### config.mk
export PLATFORM = ihp-sg13g2
export DESIGN_NAME = exhaustive_stim_logger_flat
export DESIGN_NICKNAME = d
export VERILOG_FILES = /design/src/rtl/exhaustive_stim_logger_if.sv /design/src/rtl/exhaustive_stim_logger.sv /design/src/flat_wrapper.sv
export SDC_FILE = /design/constraint.sdc
export NUM_CORES = 1
export LEC_CHECK = 0
export ABC_AREA = 1
export BUFFER_PORTS_ARGS = -buffer_cell sg13g2_buf_4
export CAP_MARGIN = 30
export CORE_MARGIN = 17
export CORE_UTILIZATION = 55
export DETAILED_ROUTE_END_ITERATION = 8
export PLACE_DENSITY = 0.91
export RECOVER_POWER = 25
export SLEW_MARGIN = 20
export SYNTH_ARGS = -nofsm -noshare
export SYNTH_HDL_FRONTEND = slang
export SYNTH_SLANG_ARGS = --single-unit
### constraint.sdc
create_clock -name CK -period 3.6 [get_ports CK]
set_input_delay 0.36 -clock CK [delete_from_list [all_inputs] [get_ports CK]]
set_output_delay 0.36 -clock CK [all_outputs]
set_load 0.01 [all_outputs]
### src/rtl/exhaustive_stim_logger_if.sv
// Record stream from the stimulus logger to the downstream logger.
//
// Handshake: the master raises rec_valid with rec_pat/rec_bit stable and keeps
// all three unchanged until a rising edge where rec_valid && rec_ready are
// both high; that edge transfers exactly one record. rec_ready may be high at
// any time and has no effect while rec_valid is low.
interface exhaustive_stim_logger_if #(
  parameter int N_IN = 3
) ();

  logic            rec_valid;
  logic            rec_ready;
  logic [N_IN-1:0] rec_pat;
  logic            rec_bit;

  modport master (
    output rec_valid,
    output rec_pat,
    output rec_bit,
    input  rec_ready
  );

  modport slave (
    input  rec_valid,
    input  rec_pat,
    input  rec_bit,
    output rec_ready
  );

endinterface

### src/rtl/exhaustive_stim_logger.sv
// Exhaustive stimulus/response stage for a small N_IN-input, 1-output DUT.
// Walks patterns 0 .. 2^N_IN-1 in ascending order, holds each for SETTLE
// cycles, samples the DUT response, streams a (pattern, response) record and
// builds a full response vector plus a ones count for golden comparison.
module exhaustive_stim_logger #(
  parameter int N_IN   = 3,
  parameter int SETTLE = 1
) (
  input  logic                     CK,
  input  logic                     reset,
  input  logic                     start,
  input  logic                     abort,
  output logic [0:N_IN-1]          pat_out,
  input  logic                     dut_out,
  exhaustive_stim_logger_if.master rec,
  output logic [(1<<N_IN)-1:0]     resp_vec,
  output logic [N_IN:0]            ones_cnt,
  output logic                     busy,
  output logic                     done,
  output logic [2:0]               dbg_state
);

  localparam logic [2:0] S_IDLE   = 3'd0;
  localparam logic [2:0] S_SETTLE = 3'd1;
  localparam logic [2:0] S_SAMPLE = 3'd2;
  localparam logic [2:0] S_EMIT   = 3'd3;
  localparam logic [2:0] S_DONE   = 3'd4;

  // Last settle-counter value before sampling (SETTLE is 1..255).
  localparam logic [7:0] SETTLE_LAST = 8'(SETTLE - 1);
  // Terminal pattern held in the widened counter, so no wrap is ever needed.
  localparam logic [N_IN:0] PAT_LAST = {1'b0, {N_IN{1'b1}}};

  logic [2:0]      state;
  logic [2:0]      state_next;
  logic [N_IN:0]   pat_cnt;
  logic [7:0]      settle_cnt;
  logic [N_IN-1:0] rec_pat_q;
  logic            rec_bit_q;
  logic [N_IN-1:0] pat_idx;
  logic            handshake;

  assign pat_idx   = pat_cnt[N_IN-1:0];
  assign handshake = (state == S_EMIT) && rec.rec_ready;

  // Next-state decode; abort from any active state returns straight to IDLE.
  always_comb begin
    state_next = state;
    case (state)
      S_IDLE: begin
        if (start && !abort) begin
          state_next = S_SETTLE;
        end
      end
      S_SETTLE: begin
        if (settle_cnt == SETTLE_LAST) begin
          state_next = S_SAMPLE;
        end
      end
      S_SAMPLE: begin
        state_next = S_EMIT;
      end
      S_EMIT: begin
        if (handshake) begin
          state_next = (pat_cnt == PAT_LAST) ? S_DONE : S_SETTLE;
        end
      end
      S_DONE: begin
        state_next = S_IDLE;
      end
      default: begin
        state_next = S_IDLE;
      end
    endcase
    if (abort && (state != S_IDLE)) begin
      state_next = S_IDLE;
    end
  end

  // State register plus pattern/settle counters and the record/result datapath.
  always_ff @(posedge CK) begin
    if (reset) begin
      state      <= S_IDLE;
      pat_cnt    <= '0;
      settle_cnt <= '0;
      rec_pat_q  <= '0;
      rec_bit_q  <= 1'b0;
      resp_vec   <= '0;
      ones_cnt   <= '0;
    end else begin
      state <= state_next;

      // New sweep: clear results and begin at pattern 0.
      if ((state == S_IDLE) && (state_next == S_SETTLE)) begin
        pat_cnt    <= '0;
        settle_cnt <= '0;
        resp_vec   <= '0;
        ones_cnt   <= '0;
      end

      // Count settle cycles while the pattern is held.
      if ((state == S_SETTLE) && (state_next == S_SETTLE)) begin
        settle_cnt <= settle_cnt + 8'd1;
      end

      // Capture the response at the end of the sample cycle.
      if ((state == S_SAMPLE) && (state_next == S_EMIT)) begin
        rec_pat_q         <= pat_idx;
        rec_bit_q         <= dut_out;
        resp_vec[pat_idx] <= dut_out;
        ones_cnt          <= ones_cnt + {{N_IN{1'b0}}, dut_out};
      end

      // Record accepted and more patterns remain: advance the pattern.
      if ((state == S_EMIT) && (state_next == S_SETTLE)) begin
        pat_cnt    <= pat_cnt + 1'b1;
        settle_cnt <= '0;
      end

      // Any return to IDLE (completion or abort) parks the pattern at 0.
      if ((state != S_IDLE) && (state_next == S_IDLE)) begin
        pat_cnt    <= '0;
        settle_cnt <= '0;
      end
    end
  end

  // Pattern is presented with bit 0 as MSB; vector assignment is positional.
  assign pat_out = pat_idx;

  assign rec.rec_valid = (state == S_EMIT);
  assign rec.rec_pat   = rec_pat_q;
  assign rec.rec_bit   = rec_bit_q;

  assign busy      = (state == S_SETTLE) || (state == S_SAMPLE) || (state == S_EMIT);
  assign done      = (state == S_DONE);
  assign dbg_state = state;

endmodule

### src/flat_wrapper.sv
// flat-port wrapper written by rule: the top's interface ports become plain ports
module exhaustive_stim_logger_flat 
#(
  parameter int N_IN   = 3,
  parameter int SETTLE = 1
)
  (CK, reset, start, abort, pat_out, dut_out, resp_vec, ones_cnt, busy, done, dbg_state, rec_rec_valid, rec_rec_pat, rec_rec_bit, rec_rec_ready);
  exhaustive_stim_logger_if #(.N_IN(N_IN)) rec_i ();
  input  logic CK;
  input  logic reset;
  input  logic start;
  input  logic abort;
  output logic [0:N_IN-1] pat_out;
  input  logic dut_out;
  output logic [(1<<N_IN)-1:0] resp_vec;
  output logic [N_IN:0] ones_cnt;
  output logic busy;
  output logic done;
  output logic [2:0] dbg_state;
  output wire logic [$bits(rec_i.rec_valid)-1:0] rec_rec_valid;
  output wire logic [$bits(rec_i.rec_pat)-1:0] rec_rec_pat;
  output wire logic [$bits(rec_i.rec_bit)-1:0] rec_rec_bit;
  input wire logic [$bits(rec_i.rec_ready)-1:0] rec_rec_ready;
  assign rec_rec_valid = rec_i.rec_valid;
  assign rec_rec_pat = rec_i.rec_pat;
  assign rec_rec_bit = rec_i.rec_bit;
  assign rec_i.rec_ready = rec_rec_ready;
  exhaustive_stim_logger #(.N_IN(N_IN), .SETTLE(SETTLE)) u_core (.CK(CK), .reset(reset), .start(start), .abort(abort), .pat_out(pat_out), .dut_out(dut_out), .rec(rec_i), .resp_vec(resp_vec), .ones_cnt(ones_cnt), .busy(busy), .done(done), .dbg_state(dbg_state));
endmodule
### ihp-sg13g2_excerpts/config.mk
# Some lines of ihp-sg13g2/config.mk
# The design's config.mk overrides what is set with ?=.
export DONT_USE_CELLS += \
sg13g2_lgcp_1 \
sg13g2_sighold \
sg13g2_slgcp_1 \
sg13g2_dfrbp_2
export MIN_ROUTING_LAYER    ?= Metal2
export MAX_ROUTING_LAYER    ?= Metal5
### ihp-sg13g2_excerpts/tech.lef
# Some lines of ihp-sg13g2/lef/sg13g2_tech.lef
LAYER Metal1
  TYPE ROUTING ;
  DIRECTION HORIZONTAL ;
  PITCH 0.42 ;
  WIDTH 0.16 ;
END Metal1
LAYER Metal2
  TYPE ROUTING ;
  DIRECTION VERTICAL ;
  PITCH 0.48 ;
  WIDTH 0.20 ;
END Metal2
LAYER Metal3
  TYPE ROUTING ;
  DIRECTION HORIZONTAL ;
  PITCH 0.42 ;
  WIDTH 0.20 ;
END Metal3
LAYER Metal4
  TYPE ROUTING ;
  DIRECTION VERTICAL ;
  PITCH 0.48 ;
  WIDTH 0.20 ;
END Metal4
LAYER Metal5
  TYPE ROUTING ;
  DIRECTION HORIZONTAL ;
  PITCH 0.42 ;
  WIDTH 0.20 ;
END Metal5
# Some lines of ihp-sg13g2/lef/sg13g2_stdcell.lef
SITE CoreSite
  CLASS CORE ;
  SIZE 0.48 BY 3.78 ;
END CoreSite
### ihp-sg13g2_excerpts/setRC.tcl
# Some lines of ihp-sg13g2/setRC.tcl
# Resistance in kohm and capacitance in pF, per um of wire. Final timing uses extracted values instead.
set_layer_rc -layer Metal2 -resistance 2.53519E-03 -capacitance 1.69121E-04
set_layer_rc -layer Metal3 -resistance 1.54329E-03 -capacitance 1.82832E-04
set_layer_rc -layer Metal4 -resistance 6.31424E-04 -capacitance 1.66454E-04
set_layer_rc -layer Metal5 -resistance 6.84051E-04 -capacitance 8.57431E-05
set_wire_rc -signal -resistance 2.07259E-03 -capacitance 1.73072E-04
set_wire_rc -clock -resistance 2.48603E-03 -capacitance 1.44812E-04
### ihp-sg13g2_excerpts/cells.lib
/* Excerpt of the cell library that the flow read, with its values unchanged. It holds, for a
   selection of cell families, the type with the most instances after synthesis of the first run. It
   also covers part of the worst setup path after synthesis of the first run. Some of that path's
   arcs have their delay table, in full. Other cells, attributes and tables are omitted. */
/* ihp-sg13g2/lib/sg13g2_stdcell_typ_1p20V_25C.lib */
library (sg13g2_stdcell_typ_1p20V_25C) {
  delay_model : table_lookup;
  capacitive_load_unit (1,pf);
  leakage_power_unit : "1pW";
  time_unit : "1ns";
  voltage_unit : "1V";
  input_threshold_pct_fall : 50;
  input_threshold_pct_rise : 50;
  nom_temperature : 25;
  nom_voltage : 1.2;
  output_threshold_pct_fall : 50;
  output_threshold_pct_rise : 50;
  slew_lower_threshold_pct_fall : 20;
  slew_lower_threshold_pct_rise : 20;
  slew_upper_threshold_pct_fall : 80;
  slew_upper_threshold_pct_rise : 80;
  operating_conditions (sg13g2_stdcell_typ_1p20V_25C) {
    process : 1;
    temperature : 25;
    voltage : 1.2;
  }
  lu_table_template (TIMING_DELAY_7x7ds1) {
    variable_1 : input_net_transition;
    variable_2 : total_output_net_capacitance;
  }
  cell (sg13g2_a21oi_1) {
    area : 9.072;
    cell_leakage_power : 114.477;
    pin (Y) {
      direction : "output";
      function : "!((A1*A2)+B1)";
      max_capacitance : 0.3;
    }
    pin (A1) {
      direction : "input";
      capacitance : 0.00301392;
    }
    pin (A2) {
      direction : "input";
      capacitance : 0.00304949;
    }
    pin (B1) {
      direction : "input";
      capacitance : 0.00287829;
    }
  }
  cell (sg13g2_dfrbpq_1) {
    area : 48.9888;
    cell_leakage_power : 510.516;
    pin (Q) {
      direction : "output";
      function : "IQ";
      max_capacitance : 0.3;
    }
    pin (CLK) {
      direction : "input";
      capacitance : 0.00276968;
    }
    pin (D) {
      direction : "input";
      capacitance : 0.00141962;
    }
    pin (RESET_B) {
      direction : "input";
      capacitance : 0.00508666;
    }
    ff (IQ,IQN) {
      clear : "RESET_B'";
      clocked_on : "CLK";
      next_state : "D";
    }
  }
  cell (sg13g2_inv_4) {
    area : 10.8864;
    pin (Y) {
      direction : "output";
      function : "!(A)";
      max_capacitance : 1.2;
      timing () {
        related_pin : "A";
        timing_sense : negative_unate;
        timing_type : combinational;
        cell_rise (TIMING_DELAY_7x7ds1) {
          index_1 ("0.0186, 0.0966, 0.174, 0.3294, 0.6408, 1.263, 2.5074");
          index_2 ("0.001, 0.0936, 0.156, 0.2592, 0.432, 0.72, 1.2");
          values ( \
            "0.01671, 0.0844096, 0.127816, 0.19952, 0.319393, 0.519524, 0.852236", \
            "0.031066, 0.126824, 0.17191, 0.243966, 0.363921, 0.563875, 0.897199", \
            "0.0379709, 0.16034, 0.210845, 0.285806, 0.406411, 0.6062, 0.939507", \
            "0.0459545, 0.212193, 0.275806, 0.363018, 0.491678, 0.694287, 1.02737", \
            "0.0547583, 0.287164, 0.373185, 0.487323, 0.642389, 0.864387, 1.20605", \
            "0.0626853, 0.384039, 0.507319, 0.662527, 0.868879, 1.14411, 1.53181", \
            "0.0663318, 0.503964, 0.678712, 0.903827, 1.19042, 1.56368, 2.05668" \
          );
        }
      }
    }
    pin (A) {
      direction : "input";
      capacitance : 0.0112211;
    }
  }
  cell (sg13g2_nand2_1) {
    area : 7.2576;
    cell_leakage_power : 81.2456;
    pin (Y) {
      direction : "output";
      function : "!(A*B)";
      max_capacitance : 0.3;
    }
    pin (A) {
      direction : "input";
      capacitance : 0.00288593;
    }
    pin (B) {
      direction : "input";
      capacitance : 0.00297812;
    }
  }
  cell (sg13g2_nand2_2) {
    area : 10.8864;
    pin (Y) {
      direction : "output";
      function : "!(A*B)";
      max_capacitance : 0.6;
      timing () {
        related_pin : "B";
        timing_sense : negative_unate;
        timing_type : combinational;
        cell_fall (TIMING_DELAY_7x7ds1) {
          index_1 ("0.0186, 0.0966, 0.174, 0.3294, 0.6408, 1.263, 2.5074");
          index_2 ("0.001, 0.0468, 0.078, 0.1296, 0.216, 0.36, 0.6");
          values ( \
            "0.0335398, 0.133185, 0.199677, 0.309473, 0.493418, 0.799786, 1.31017", \
            "0.0573555, 0.170153, 0.237361, 0.347459, 0.53152, 0.838136, 1.34871", \
            "0.0707263, 0.201703, 0.271956, 0.383336, 0.567648, 0.874229, 1.38559", \
            "0.0874377, 0.253501, 0.332187, 0.450887, 0.638709, 0.946017, 1.45676", \
            "0.109149, 0.33448, 0.431088, 0.567201, 0.771483, 1.08904, 1.60204", \
            "0.141235, 0.454795, 0.580609, 0.752435, 0.993675, 1.34648, 1.8855", \
            "0.190172, 0.620193, 0.797667, 1.02807, 1.33693, 1.76615, 2.37824" \
          );
        }
      }
    }
    pin (A) {
      direction : "input";
      capacitance : 0.00559162;
    }
    pin (B) {
      direction : "input";
      capacitance : 0.00571313;
    }
  }
  cell (sg13g2_nor2b_1) {
    area : 9.072;
    pin (Y) {
      direction : "output";
      function : "!(A+!B_N)";
      max_capacitance : 0.3;
      timing () {
        related_pin : "B_N";
        timing_sense : positive_unate;
        timing_type : combinational;
        cell_rise (TIMING_DELAY_7x7ds1) {
          index_1 ("0.0186, 0.0966, 0.174, 0.3294, 0.6408, 1.263, 2.5074");
          index_2 ("0.001, 0.0234, 0.039, 0.0648, 0.108, 0.18, 0.3");
          values ( \
            "0.0718906, 0.203199, 0.292994, 0.441362, 0.689935, 1.10338, 1.79305", \
            "0.105429, 0.236985, 0.327056, 0.475574, 0.724119, 1.13847, 1.82787", \
            "0.126989, 0.258726, 0.348764, 0.49739, 0.746092, 1.15988, 1.85035", \
            "0.15766, 0.290193, 0.380441, 0.529099, 0.777586, 1.19165, 1.88131", \
            "0.199678, 0.335331, 0.425212, 0.574097, 0.822785, 1.23694, 1.92687", \
            "0.257633, 0.399417, 0.489182, 0.638048, 0.887326, 1.3009, 1.99071", \
            "0.33249, 0.488753, 0.578974, 0.728364, 0.977157, 1.39116, 2.08124" \
          );
        }
      }
    }
    pin (A) {
      direction : "input";
      capacitance : 0.00292348;
    }
    pin (B_N) {
      direction : "input";
      capacitance : 0.00226593;
    }
  }
  cell (sg13g2_nor3_1) {
    area : 9.072;
    cell_leakage_power : 95.0841;
    pin (Y) {
      direction : "output";
      function : "!(A+B+C)";
      max_capacitance : 0.3;
    }
    pin (A) {
      direction : "input";
      capacitance : 0.00301098;
    }
    pin (B) {
      direction : "input";
      capacitance : 0.00302226;
    }
    pin (C) {
      direction : "input";
      capacitance : 0.00289876;
    }
  }
}
# ---- Yosys cells after proc, flatten, opt, wreduce, memory -nomap -nowiden
# Cells that the tools add are included.
dict set report totals {
  reg_bits 31
  output_inout_bits 25
  word_cells 57
  input_bits 6
}
dict set report classes {
  n_eq_ne 7
  add_sub_neg 3
  n_lt_le_gt_ge 2
  n_reduce_logical 21
  n_mux 17
}
# op n
set op_table {}
lappend op_table {{8-bit two-way mux} 5}
lappend op_table {{3-bit two-way mux} 5}
lappend op_table {{4-bit two-way mux} 3}
lappend op_table {{3-bit case mux with 4 select lines} 1}
lappend op_table {{3-bit by 2-bit equality test with 1-bit output (second input constant)} 3}
lappend op_table {{1-bit logical AND} 9}
lappend op_table {{8-bit by 1-bit adder with 8-bit output (second input constant)} 1}
lappend op_table {{8-bit bitwise mux} 1}
lappend op_table {{8-bit logical NOT} 1}
lappend op_table {{3-bit by 1-bit equality test with 1-bit output (second input constant)} 2}
lappend op_table {{3-bit logical NOT} 2}
lappend op_table {{2-bit nonzero test} 3}
lappend op_table {{4-bit by 1-bit adder with 4-bit output} 1}
lappend op_table {{4-bit by 1-bit adder with 4-bit output (second input constant)} 1}
lappend op_table {{4-bit by 3-bit equality test with 1-bit output (second input constant)} 1}
lappend op_table {{3-bit by 4-bit less-than comparator with 1-bit output (second input constant)} 1}
lappend op_table {{1-bit demux with 3-bit select} 1}
lappend op_table {{3-bit equality test (second input constant)} 1}
lappend op_table {{3-bit by 1-bit >= comparator with 1-bit output (second input constant)} 1}
lappend op_table {{3-bit nonzero test} 1}
lappend op_table {{3-bit OR reduction} 1}
lappend op_table {{1-bit logical OR} 2}
lappend op_table {{2-bit OR reduction} 1}
lappend op_table {{1-bit logical NOT} 1}
lappend op_table {{1-bit two-way mux} 1}

# ---- Longest topological paths before layout
# Gate-level depths: netlist of the first run.
dict set report logic_depth {
  word_depth 11
  depth_mapped 12
  mapped_depth_nobuf 12
}

# ---- Worst setup path after synthesis of the first run
# No wires, ideal clock.
dict set report synth_path {
  path_type {input port to flip-flop}
  from {input start}
  to {register u_core.settle_cnt[2]}
  path_slack_ns 2.396
  path_buffers 0
  arrival_time_ns 1.081
  setup_time_ns 0.123
  required_ns 3.477
  path_stages 10
  cell_sequence {nor2b_1 > nand2_2 > nand2_1 > nor2_1 > nand2_2 > nand4_1 > inv_2 > nor2_2 > inv_4 > a21oi_1}
}
dict set report synth_between {
  elab_chain_cells 7
  word_cells_on_any_way 13
  cone_classes {eq/ne (1); mux (4); reduce/logical (8)}
}
# element line_no
set synth_lines {}
lappend synth_lines {{start, declared} flat_wrapper.sv:11} ;# input logic start;
lappend synth_lines {{1-bit logical AND *} exhaustive_stim_logger.sv:51} ;# if (start && !abort) begin
lappend synth_lines {{3-bit two-way mux *} exhaustive_stim_logger.sv:51}
lappend synth_lines {{3-bit case mux with 4 select lines *} exhaustive_stim_logger.sv:49} ;# case (state)
lappend synth_lines {{3-bit two-way mux *} exhaustive_stim_logger.sv:75} ;# if (abort && (state != S_IDLE)) begin
lappend synth_lines {{3-bit by 1-bit equality test with 1-bit output or 3-bit logical NOT (tied branches)} -}
lappend synth_lines {{1-bit logical AND (on tied branches)} -}
lappend synth_lines {{3-bit OR reduction (no source line), or another cell as far along} -}
lappend synth_lines {{end signal, assigned} exhaustive_stim_logger.sv:103} ;# settle_cnt <= settle_cnt + 8'd1;
lappend synth_lines {{end, declared} exhaustive_stim_logger.sv:37} ;# logic [7:0] settle_cnt;
# Every way passes the cells marked *; elsewhere a longest branch is shown, timed or not.
# A chain may end at the register's enable or synchronous reset.

# ---- Final worst setup path of the first run
dict set report layout_path {
  from {register u_core.pat_cnt[2]}
  to {register u_core.settle_cnt[6]}
}
dict set report layout_between {
  elab_chain_cells 8
  word_cells_on_any_way 14
  cone_classes {eq/ne (2); mux (5); reduce/logical (7)}
}
# element line_no
set layout_lines {}
lappend layout_lines {{start, declared} exhaustive_stim_logger.sv:36} ;# logic [N_IN:0] pat_cnt;
lappend layout_lines {{start signal, assigned} exhaustive_stim_logger.sv:116} ;# pat_cnt <= pat_cnt + 1'b1;
lappend layout_lines {{4-bit by 3-bit equality test with 1-bit output *} exhaustive_stim_logger.sv:65} ;# state_next = (pat_cnt == PAT_LAST) ? S_DONE : S_SETTLE;
lappend layout_lines {{3-bit two-way mux *} exhaustive_stim_logger.sv:65}
lappend layout_lines {{3-bit two-way mux *} exhaustive_stim_logger.sv:64} ;# if (handshake) begin
lappend layout_lines {{3-bit case mux with 4 select lines *} exhaustive_stim_logger.sv:49}
lappend layout_lines {{3-bit two-way mux *} exhaustive_stim_logger.sv:75}
lappend layout_lines {{3-bit by 1-bit equality test with 1-bit output or 3-bit logical NOT (tied branches)} -}
lappend layout_lines {{1-bit logical AND (on tied branches)} -}
lappend layout_lines {{3-bit OR reduction (no source line), or another cell as far along} -}
# Marks and branches as above.

# ---- Cells and area after synthesis of the first run, for the excerpt's cell types
# lib_cell n total_area_um2
set synth_cell_usage {}
lappend synth_cell_usage {dfrbpq_1 31 1518.7}
lappend synth_cell_usage {nand2_1 28 203.2}
lappend synth_cell_usage {a21oi_1 24 217.7}
lappend synth_cell_usage {nor3_1 20 181.4}
lappend synth_cell_usage {nor2b_1 5 45.4}
lappend synth_cell_usage {nand2_2 4 43.5}
lappend synth_cell_usage {inv_4 3 32.7}
lappend synth_cell_usage {{other types (19)} 97 860.0}
lappend synth_cell_usage {total 212 3102.6}

# ---- Slew, load and delay along the worst setup path after synthesis of the first run
# No wires, ideal clock.
dict set report synth_path_start {
  path_type {input port to flip-flop}
  input_arrival_ns 0.3600
}
# lib_cell pins edges input_transition_ns fanout load_pF arc_delay_ns
set synth_arcs {}
lappend synth_arcs {nor2b_1 B_N->Y rise->rise 0.0000 1 0.0060 0.0929}
lappend synth_arcs {nand2_2 B->Y rise->fall 0.0675 6 0.0163 0.0844}
lappend synth_arcs {nand2_1 A->Y fall->rise 0.0748 1 0.0030 0.0450}
lappend synth_arcs {nor2_1 A->Y rise->fall 0.0420 1 0.0055 0.0446}
lappend synth_arcs {nand2_2 A->Y fall->rise 0.0322 3 0.0087 0.0356}
lappend synth_arcs {nand4_1 A->Y rise->fall 0.0368 5 0.0170 0.1919}
lappend synth_arcs {inv_2 A->Y fall->rise 0.2195 5 0.0175 0.0912}
lappend synth_arcs {nor2_2 A->Y rise->fall 0.0756 2 0.0139 0.0644}
lappend synth_arcs {inv_4 A->Y fall->rise 0.0434 7 0.0263 0.0422}
lappend synth_arcs {a21oi_1 B1->Y rise->fall 0.0382 1 0.0014 0.0289}
dict set report synth_path_end {
  arrival_time_ns 1.0811
  required_ns 3.4769
  path_slack_ns 2.3958
}

==> results of run 1 <==
==> per-layer routing <==
metal | global-route usage (%) | up-vias
Metal1 | - | 835
Metal2 | 19.3 | 711
Metal3 | 10.7 | 47
Metal4 | 0.0807 | 0
Metal5 | 0 | -
==> layout make-up <==
cell class / instances / area (um^2) / area share (%)
Clock buffer: 9 / 131 / 3.36
Clock inverter: 1 / 5.44 / 0.140
Inverter: 20 / 131 / 3.36
Multi-Input combinational cell: 153 / 1390 / 35.9
Sequential cell: 31 / 1520 / 39.1
Tie cell: 31 / 225 / 5.79
Timing Repair Buffer: 37 / 479 / 12.3
==> worst max path at each step <==
stage / from / endpoint / slack (ns) / cells after the start
after floorplan: start / u_core.settle_cnt[2] / 2.40 / 10
after global placement: start / u_core.settle_cnt[0] / 2.16 / 11
after detailed placement: start / u_core.settle_cnt[1] / 2.08 / 11
after CTS: u_core.pat_cnt[2] / u_core.settle_cnt[6] / 2.13 / 11
after global routing: u_core.dbg_state[0] / u_core.settle_cnt[3] / 1.98 / 10
final: u_core.pat_cnt[2] / u_core.settle_cnt[6] / 2.12 / 11
==> where the power goes <==
part	switching, mW	total, mW	internal [mW]
combinational	0.0377	0.0580	0.0203
clock	0.0810	0.173	0.0920
sequential	0.00410	0.477	0.473
total	0.123	0.708	0.585
==> stage by stage <==
step,util [%],setup WS (ns)
floorplan,-,2.40
global placement,70.3,2.16
detailed placement,70.3,2.08
CTS,72.8,2.13
global route,72.7,1.98
finish,72.7,2.12
==> synthesized netlist by cell type, types with 2 or more instances <==
cell type	number	area, um^2
a21oi_1	24	218
a21oi_2	2	29.0
and2_1	7	63.5
buf_1	6	43.5
dfrbpq_1	31	1520
inv_1	14	76.2
inv_2	3	21.8
inv_4	3	32.7
nand2_1	28	203
nand2_2	4	43.5
nand2b_1	4	36.3
nand3_1	14	127
nand4_1	2	21.8
nor2_1	18	131
nor2_2	4	43.5
nor2b_1	5	45.4
nor3_1	20	181
nor4_1	2	21.8
o21ai_1	8	72.6
xnor2_1	3	43.5
xor2_1	5	72.6
==> state kept, by name, summed over array words and instances, names as in the netlist <==
signal and flops:
u_core.rec.rec_pat 3, u_core.rec.rec_bit 1, u_core.dbg_state 3, u_core.ones_cnt 4, u_core.settle_cnt 8, u_core.resp_vec 8
u_core.pat_cnt 4
==> cell families (layout without fill, tap and decap cells) <==
group | Yosys count | count (layout)
AOI/OAI and AO/OA | 35 | 35
xor gates and xnor gates | 8 | 8
buffers and inverters | 27 | 67
DFF | 31 | 31
other | 1 | 31
and+or+nand+nor | 110 | 110
==> worst register-to-register path: cells and delay by family (launching register included) <==
| kind | cells | stage delay, ns |
|---|---|---|
| AND/OR/NAND/NOR | 8 | 0.64 |
| flip-flops | 1 | 0.28 |
| buffers and inverters | 3 | 0.44 |
==> flow_summary.yaml, run 1 <==
status:
  status: "finished, final reports clean"
finish:
  nNetsFinal: 289
  antenna_cells: 0
  final_cell_count_no_fill: 282
  area_growth_pct: 25.1
  nFillCells: 258
  final_cell_mix: "dfrbpq_1 (31), tiehi (31), nand2_1 (28)"
  final_cell_area_mm2: 0.00388
  layout-drive-gt1-share_pct: 14.9
yosys:
  synth_comb_area_leader: "simple AND/OR/NAND/NOR gates"
  ys_warn_count: 1
  synth-main-ff-cell: "dfrbpq_1"
  ys_seq_elements: 31
  synthMuxAreaShare_pct: 0
  synth_xor_area_share_pct: 3.74
  synth_compound_area_share_pct: 10.6
  seq_area_frac_synth_pct: 48.9
  synth_cell_type_count: 26
  yosys.area_share.simple_pct: 30.5
  netlist_instances: 212
  syn_area_mm2: 0.00310
  synth.avg_cell_area_um2: 14.6
power:
  ir_worst_vdd_v: 0.00109
  p_leak_nw: 109
  power_mw: 0.708
  pwr_density_cell_mw_per_mm2: 182
drt:
  route.vias.total: 1593
  metal3_length_um: 2560
  metal2_length_um: 3170
  drtIter0Drc: 106
  ant_nets: 0
  remaining_drc_errors: 0
  wl_metal4_um: 177
  wl_per_cell_um: 21.0
  via_per_inst: 5.65
  top_layer: "Metal4"
  first_pass_iters: 4
  routed_wl_um: 5910
global_routing:
  grt_pass1_vias: 1588
  globalRouteOverflowTotal: 0
  grt_first_pass_wirelength_um: 9490
  grt_max_degree: 9
  antenna_found_initial: 0
  track_usage_pct: 7.24
worst_hold_path:
  hold_end: "u_core.ones_cnt[3]"
  min_from: "u_core.ones_cnt[3]"
  hp-class: "register to register"
  holdPathStages: 1
floorplanning:
  io_pins: 31
  die_y_um: 109
  initial_core_util_pct: 58.1
  taps: 0
  num_rows: 19
  core-area_mm2: 0.00534
  die_w_um: 109
  dieArea_mm2: 0.0119
clocking:
  ctsHoldBuffers: 0
  tritoncts: "done"
  cts.sinks: 31
  cts_setup_buffers: 0
  clk_latency_ns: 0.22
  clkTransAtPathRegs_ns: 0.04
  cts_resized: 0
  cts_max_path_buffers: 2
  numCtsBuffers: 9
  htree_levels: 3
  root_buffer: "buf_4"
sta:
  fin_hold_ws_ns: 0.293
  drv_fanout: 0
  finalHoldViolCount: 0
  tns_ns: 0
  slew_violations: 0
  period_minus_slack_ns: 1.48
  fmax_mhz: 674
  rsz0062_at_grt: "no"
  worst_pin_slew_ns: 0.269
  setup_viol: 0
  finalClockSkew_ns: 0.00504
  relSlewSlack_pct: 89.3
  fin_crit_sh_pct: 41.2
placed_design:
  routabilityCongestion: 0.502
  place_inst: 272
  place_area_mm2: 0.00375
  port-buffer-count: 30
  dp_hpwl_um: 4590
critical_path:
  cp.arrival_ns: 1.57
  worstSetupEndpointType: "register"
  r2r-end: "u_core.settle_cnt[6]"
  critPathMaxFanout: 8
  crit_family: "simple AND/OR/NAND/NOR gates"
  r2r_start: "u_core.pat_cnt[2]"
  cp-start-kind: "register"
  crit_type: "register to register"
  timing.reg2reg.setup_slack_ns: 2.12
  critPathSlowestCell: "dfrbpq_1"
  r2r_cells: 11
  cp_cell_sequence: "inv_1 > nor2_2 > nand3b_1 > nand2_1 > nand2_2 > nand4_1 > buf_1 > inv_2 > nand2_1 > nand2_1 > nor2_1"
  cpMostUsedCell: "nand2_1"
  worst-path-buf-inv: 3
  crit_required_ns: 3.69
  max_stage_delay_ns: 0.28
job:
  drv_cap: 0
No activity file was read; power rests on OpenSTA's default activity.
==> run 2, diff against run 1 <==
--- a/config.mk
+++ b/config.mk
@@ -5,13 +5,13 @@
 export SDC_FILE = /design/constraint.sdc
 export NUM_CORES = 1
 export LEC_CHECK = 0
-export ABC_AREA = 1
+export ABC_AREA = 0
 export BUFFER_PORTS_ARGS = -buffer_cell sg13g2_buf_4
 export CAP_MARGIN = 30
 export CORE_MARGIN = 17
-export CORE_UTILIZATION = 55
+export CORE_UTILIZATION = 52
 export DETAILED_ROUTE_END_ITERATION = 8
-export PLACE_DENSITY = 0.91
+export PLACE_DENSITY = 0.89
 export RECOVER_POWER = 25
 export SLEW_MARGIN = 20
 export SYNTH_ARGS = -nofsm -noshare
==> constraint.sdc (replaced) <==
create_clock -name CK -period 1.32 [get_ports CK]
set_input_delay 0.132 -clock CK [delete_from_list [all_inputs] [get_ports CK]]
set_output_delay 0.132 -clock CK [all_outputs]
set_load 0.01 [all_outputs]
==> run 2 against run 1 <==
Wire length rose by 24%. Hold slack got worse by 0.22 ns. Synthesized cell count rose by 7.5%. Area after synthesis rose by 14%. Clock power rose to 2.7 times the previous value. Non-clock buffer count rose by 27. Clock skew fell by 0.00097 ns. Combinational power rose to 3.1 times the previous value. Register-to-register slack got worse by 2.1 ns. Sequential power rose to 2.7 times the previous value. Fmax rose by 18%. Via count rose by 19%. Largest cell class is now multi-input gates. Largest power group unchanged. Highest routed layer unchanged.
==> flow_summary.yaml, run 2 <==
status:
  status: "finished, final reports clean"
drt:
  route.vias.total: 1903
  via_per_inst: 6.06
  metal3_length_um: 2810
  routed_wl_um: 7320
  metal2_length_um: 4040
  ant_nets: 0
  wl_metal4_um: 471
  wl_per_cell_um: 23.3
  remaining_drc_errors: 0
  first_pass_iters: 4
  drtIter0Drc: 163
finish:
  final_cell_mix: "tiehi (31), buf_1 (30), dfrbpq_1 (29)"
  seqCellArea_mm2: 0.00152
  antenna_cells: 0
  reg_top3: "u_core.resp_vec: 8 flops, u_core.settle_cnt: 8 flops"
  layout_commonest_cell: "tiehi"
  area_growth_pct: 25.4
  multi_input_area_mm2: 0.00182
  nNetsFinal: 321
  nFillCells: 319
  layout-drive-gt1-share_pct: 16.6
critical_path:
  max_stage_delay_ns: 0.23
  critPathSlowestCell: "dfrbpq_2"
  worstSetupEndpointType: "register"
  cp.depth: 6
  startpoint: "u_core.dbg_state[0]"
  critPathMaxFanout: 8
  crit_family: "simple AND/OR/NAND/NOR gates"
  cp.arrival_ns: 1.33
  r2r_cells: 6
  cp-start-kind: "register"
  r2r_start: "u_core.dbg_state[0]"
  cp_cell_sequence: "buf_1 > nand3b_1 > or2_1 > a21oi_2 > nand4_1 > a221oi_1"
  crit_required_ns: 1.39
  timing.reg2reg.setup_slack_ns: 0.07
  r2r-end: "u_core.pat_cnt[3]"
  crit_type: "register to register"
  worst-path-buf-inv: 1
yosys:
  yosys.area_share.simple_pct: 32.4
  synth_cell_type_count: 34
  synth_top_area_share_pct: 42.8
  synth_top_area_cell: "dfrbpq_1"
  synth.most_common_cell: "dfrbpq_1"
  netlist_instances: 228
  synth_compound_area_share_pct: 10.7
  yosys-top-cells-count: "dfrbpq_1 (31), nand2_1 (18), nor2_1 (18)"
  ys_seq_elements: 31
  synth_comb_area_leader: "simple AND/OR/NAND/NOR gates"
  syn_area_mm2: 0.00355
  seq_area_frac_synth_pct: 42.8
  synthMuxAreaShare_pct: 4.60
  synth-main-ff-cell: "dfrbpq_1"
  synth_xor_area_share_pct: 2.05
  ys_warn_count: 1
  synth.avg_cell_area_um2: 15.6
  ys_top_cells_by_area: "dfrbpq_1 (43%), nor4_1 (4.9%), mux2_1 (4.6%)"
global_routing:
  grt_pass1_vias: 1864
  grt_first_pass_wirelength_um: 11600
  grt_util_metal2_pct: 21.3
  track_usage_pct: 7.66
  antenna_found_initial: 0
  grt_max_degree: 9
  grt-busiest-layer: "Metal2"
  grt_use_metal4_pct: 0.280
  globalRouteOverflowTotal: 0
  metal3_usage_pct: 10.6
clocking:
  htree_levels: 3
  cts_max_path_buffers: 2
  clk_latency_ns: 0.22
  clkTransAtPathRegs_ns: 0.04
  cts.sinks: 31
  ctsHoldBuffers: 0
  numCtsBuffers: 9
  tritoncts: "done"
  root_buffer: "buf_4"
sta:
  fin_hold_ws_ns: 0.0783
  worst_pin_slew_ns: 0.202
  period_minus_slack_ns: 1.25
  fmax_mhz: 797
  finalClockSkew_ns: 0.00407
  fin_crit_sh_pct: 95.0
  relSlewSlack_pct: 92.0
  slew_violations: 0
  setup_viol: 0
  drv_fanout: 0
  finalHoldViolCount: 0
worst_hold_path:
  holdPathStages: 2
  hp-class: "input port to register"
  hold_end: "u_core.rec.rec_pat[2]"
  min_from: "reset"
floorplanning:
  taps: 0
  die_w_um: 117
  die_y_um: 117
  io_pins: 31
  core-area_mm2: 0.00652
  initial_core_util_pct: 54.4
  num_rows: 21
  dieArea_mm2: 0.0136
power:
  p_leak_nw: 153
  power_mw: 1.94
  pwr_density_cell_mw_per_mm2: 437
  ir_worst_vdd_v: 0.00418
placed_design:
  dp_hpwl_um: 5630
  routabilityCongestion: 0.454
  port-buffer-count: 30
job:
  drv_cap: 0
==> run 2: power breakdown <==
group          switching, mW  internal [mW]
Combinational          0.111         0.0710
Clock                  0.223          0.251
Sequential           0.00745           1.28
==> run 2: worst max path at each step <==
stage                                end  slack [ns]
floorplan           u_core.settle_cnt[0]        0.12
global placement    u_core.settle_cnt[2]        0.08
CTS                 u_core.settle_cnt[7]        0.02
finish                 u_core.pat_cnt[3]        0.07
detailed placement  u_core.settle_cnt[4]        0.01
global route        u_core.settle_cnt[7]       -0.05
==> run 2: per-stage QoR <==
stage	std cells	cell area, um^2	setup WS, ns	util [%]	setup TNS, ns
global placement	301	4240	0.0825	65.1	0
global route	314	4450	-0.0540	68.3	-0.0721
detailed placement	301	4240	0.0127	65.1	0
finish	314	4450	0.0654	68.3	0
floorplan	258	3760	0.116	-	0
CTS	311	4390	0.0224	67.4	0
==> run 2: logic make-up (layout without fill, tap and decap cells) <==
kind of cell / after synthesis / count (layout)
compound gates: 34 / 34
flops: 31 / 31
simple gates: 120 / 120
mux: 9 / 9
buf+inv: 28 / 84
other cells: 1 / 31
xor+xnor: 5 / 5
==> run 2: per-layer routing <==
layer	vias to the layer above	part of all wire, %
Metal5	-	0
Metal4	0	6.4
Metal3	86	38
Metal2	839	55
Metal1	978	-
==> run 2: cell type report <==
class                           count  share of cell area (%)
Clock buffer                        9                    2.94
Clock inverter                      1                   0.122
Inverter                           10                    1.22
Multi-Input combinational cell    168                    40.8
Sequential cell                    31                    34.2
Tie cell                           31                    5.06
Timing Repair Buffer               64                    15.6
==> run 2: repair_timing <==
action,CTS,global route
endpoints found under the setup margin,3,17
setup buffers,0,3
pin swaps,0,1
gates resized for setup,2,13
==> run 3, diff against run 2 <==
--- a/config.mk
+++ b/config.mk
@@ -11,7 +11,7 @@
 export CORE_MARGIN = 17
 export CORE_UTILIZATION = 52
 export DETAILED_ROUTE_END_ITERATION = 8
-export PLACE_DENSITY = 0.89
+export PLACE_DENSITY = 0.77
 export RECOVER_POWER = 25
 export SLEW_MARGIN = 20
 export SYNTH_ARGS = -nofsm -noshare
==> run 3 against run 2 <==
Die area did not move. Sequential power about the same. Non-clock buffer count increased by 9. Fmax increased by 0.77%. Largest power group unchanged. Via count fell by 2.6%. Sequential share of layout area decreased by 0.58 points. Clock-buffer cell count is the same. Clock power barely moved.
==> flow_summary.yaml, run 3 (synthesized netlist as in run 2, its figures left out) <==
sta:
  slew_violations: 0
  fin_crit_sh_pct: 94.3
  finalHoldViolCount: 0
  fmax_mhz: 803
  worst_pin_slew_ns: 0.305
  finalClockSkew_ns: 0.00458
  period_minus_slack_ns: 1.25
  relSlewSlack_pct: 87.8
  drv_fanout: 0
  setup_viol: 0
clocking:
  root_buffer: "buf_4"
  clkTransAtPathRegs_ns: 0.04
  cts.sinks: 31
  tritoncts: "done"
  cts_max_path_buffers: 2
  clk_latency_ns: 0.22
  numCtsBuffers: 9
  htree_levels: 3
critical_path:
  crit_type: "register to register"
  cp-start-kind: "register"
  worstSetupEndpointType: "register"
  critPathMaxFanout: 6
  crit_required_ns: 1.40
  cp.arrival_ns: 1.33
power:
  pwr_density_cell_mw_per_mm2: 430
  p_comb_share_pct: 9.6
  swShare_pct: 17.7
  p_int_mw: 1.60
  switching_power_mw: 0.343
  power_mw: 1.94
  ir_worst_vdd_v: 0.00389
  clock_power_share_pct: 24.2
  sequentialPowerShare_pct: 66.1
  p_leak_nw: 144
floorplanning:
  num_rows: 21
  die_w_um: 117
  taps: 0
  dieArea_mm2: 0.0136
  core-area_mm2: 0.00652
  initial_core_util_pct: 54.4
  io_pins: 31
  die_y_um: 117
placed_design:
  routabilityCongestion: 0.481
  port-buffer-count: 30
  dp_hpwl_um: 5250
finish:
  finish.utilization_pct: 69.3
  area_growth_pct: 27.4
  layout_commonest_cell: "buf_1"
  multi_input_area_mm2: 0.00183
  final_cell_mix: "buf_1 (39), tiehi (31), dfrbpq_1 (30)"
  seqCellArea_mm2: 0.00152
  nFillCells: 332
  layout-drive-gt1-share_pct: 15.8
  nNetsFinal: 330
  antenna_cells: 0
  reg_top3: "u_core.resp_vec: 8 flops, u_core.settle_cnt: 8 flops"
drt:
  ant_nets: 0
  remaining_drc_errors: 0
  via_per_inst: 5.74
  drtIter0Drc: 167
  first_pass_iters: 4
  routed_wl_um: 6960
  top_layer: "Metal5"
  wl_metal4_um: 358
  metal2_length_um: 3770
  metal3_length_um: 2830
  route.vias.total: 1854
  wl_per_cell_um: 21.5
global_routing:
  globalRouteOverflowTotal: 0
  antenna_found_initial: 0
  grt_pass1_vias: 1853
  grt_max_degree: 9
  track_usage_pct: 7.33
  grt_first_pass_wirelength_um: 11300
worst_hold_path:
  hp-class: "input port to register"
status:
  status: "finished, final reports clean"
job:
  drv_cap: 0
==> run 3: stage by stage <==
stage	setup slack (ns)	hold WS, ns	instance area, um^2	cells	TNS [ns]
floorplan	0.116	0.303	3760	258	0
global placement	0.0323	0.291	4280	308	0
detailed placement	0.0333	0.296	4280	308	0
CTS	0.0257	0.0534	4410	318	0
global route	-0.0133	0.0426	4520	323	-0.0579
finish	0.0750	0.0579	4520	323	0
==> run 3: routing by layer <==
layer | up-vias | global-route usage [%]
Metal4 | 2 | 0.140
Metal3 | 64 | 10.9
Metal1 | 998 | -
Metal5 | - | 0
Metal2 | 790 | 19.4
==> run 3: area by class of cell <==
type / instances / area share, %
tie cells: 31 / 4.98
clock buffers: 9 / 2.89
clock inverters: 1 / 0.120
repair buffers: 73 / 16.6
flip-flops and latches: 31 / 33.7
multi-input cells: 168 / 40.6
inverters: 10 / 1.20
==> run 3: worst paths after layout <==
| kind | cells past startpoint | slack [ns] | endpoint | start |
|---|---|---|---|---|
| worst max register to register | 7 | 0.07 | u_core.settle_cnt[3] | u_core.dbg_state[0] |
| worst min-delay path | 2 | 0.06 | u_core.resp_vec[0] | reset |
| worst min register to register | 2 | 0.29 | u_core.rec.rec_pat[2] | u_core.rec.rec_pat[2] |
| worst max-delay path | 7 | 0.07 | u_core.settle_cnt[3] | u_core.dbg_state[0] |
==> run 3: critical path: stages (launching register included) <==
cell and delay, ns:
dfrbpq_2 0.21, buf_2 0.11, nand2_1 0.09, or4_1 0.21
a21oi_1 0.13, nor4_2 0.07, buf_2 0.12, nor4_1 0.16
==> run 3: power by group through the flow <==
stage | combinational, mW | sequential (mW) | clock [mW]
floorplan | 0.102 | 1.30 | 0
global placement | 0.170 | 1.30 | 0
detailed placement | 0.171 | 1.30 | 0
CTS | 0.172 | 1.28 | 0.488
global route | 0.207 | 1.28 | 0.531
finish | 0.187 | 1.29 | 0.471
==> run 3: timing repair <==
item | CTS | global route
hold buffers | 0 | 0
endpoints found under the setup margin | 0 | 17
setup buffers | 0 | 5
gates resized for setup | 0 | 15
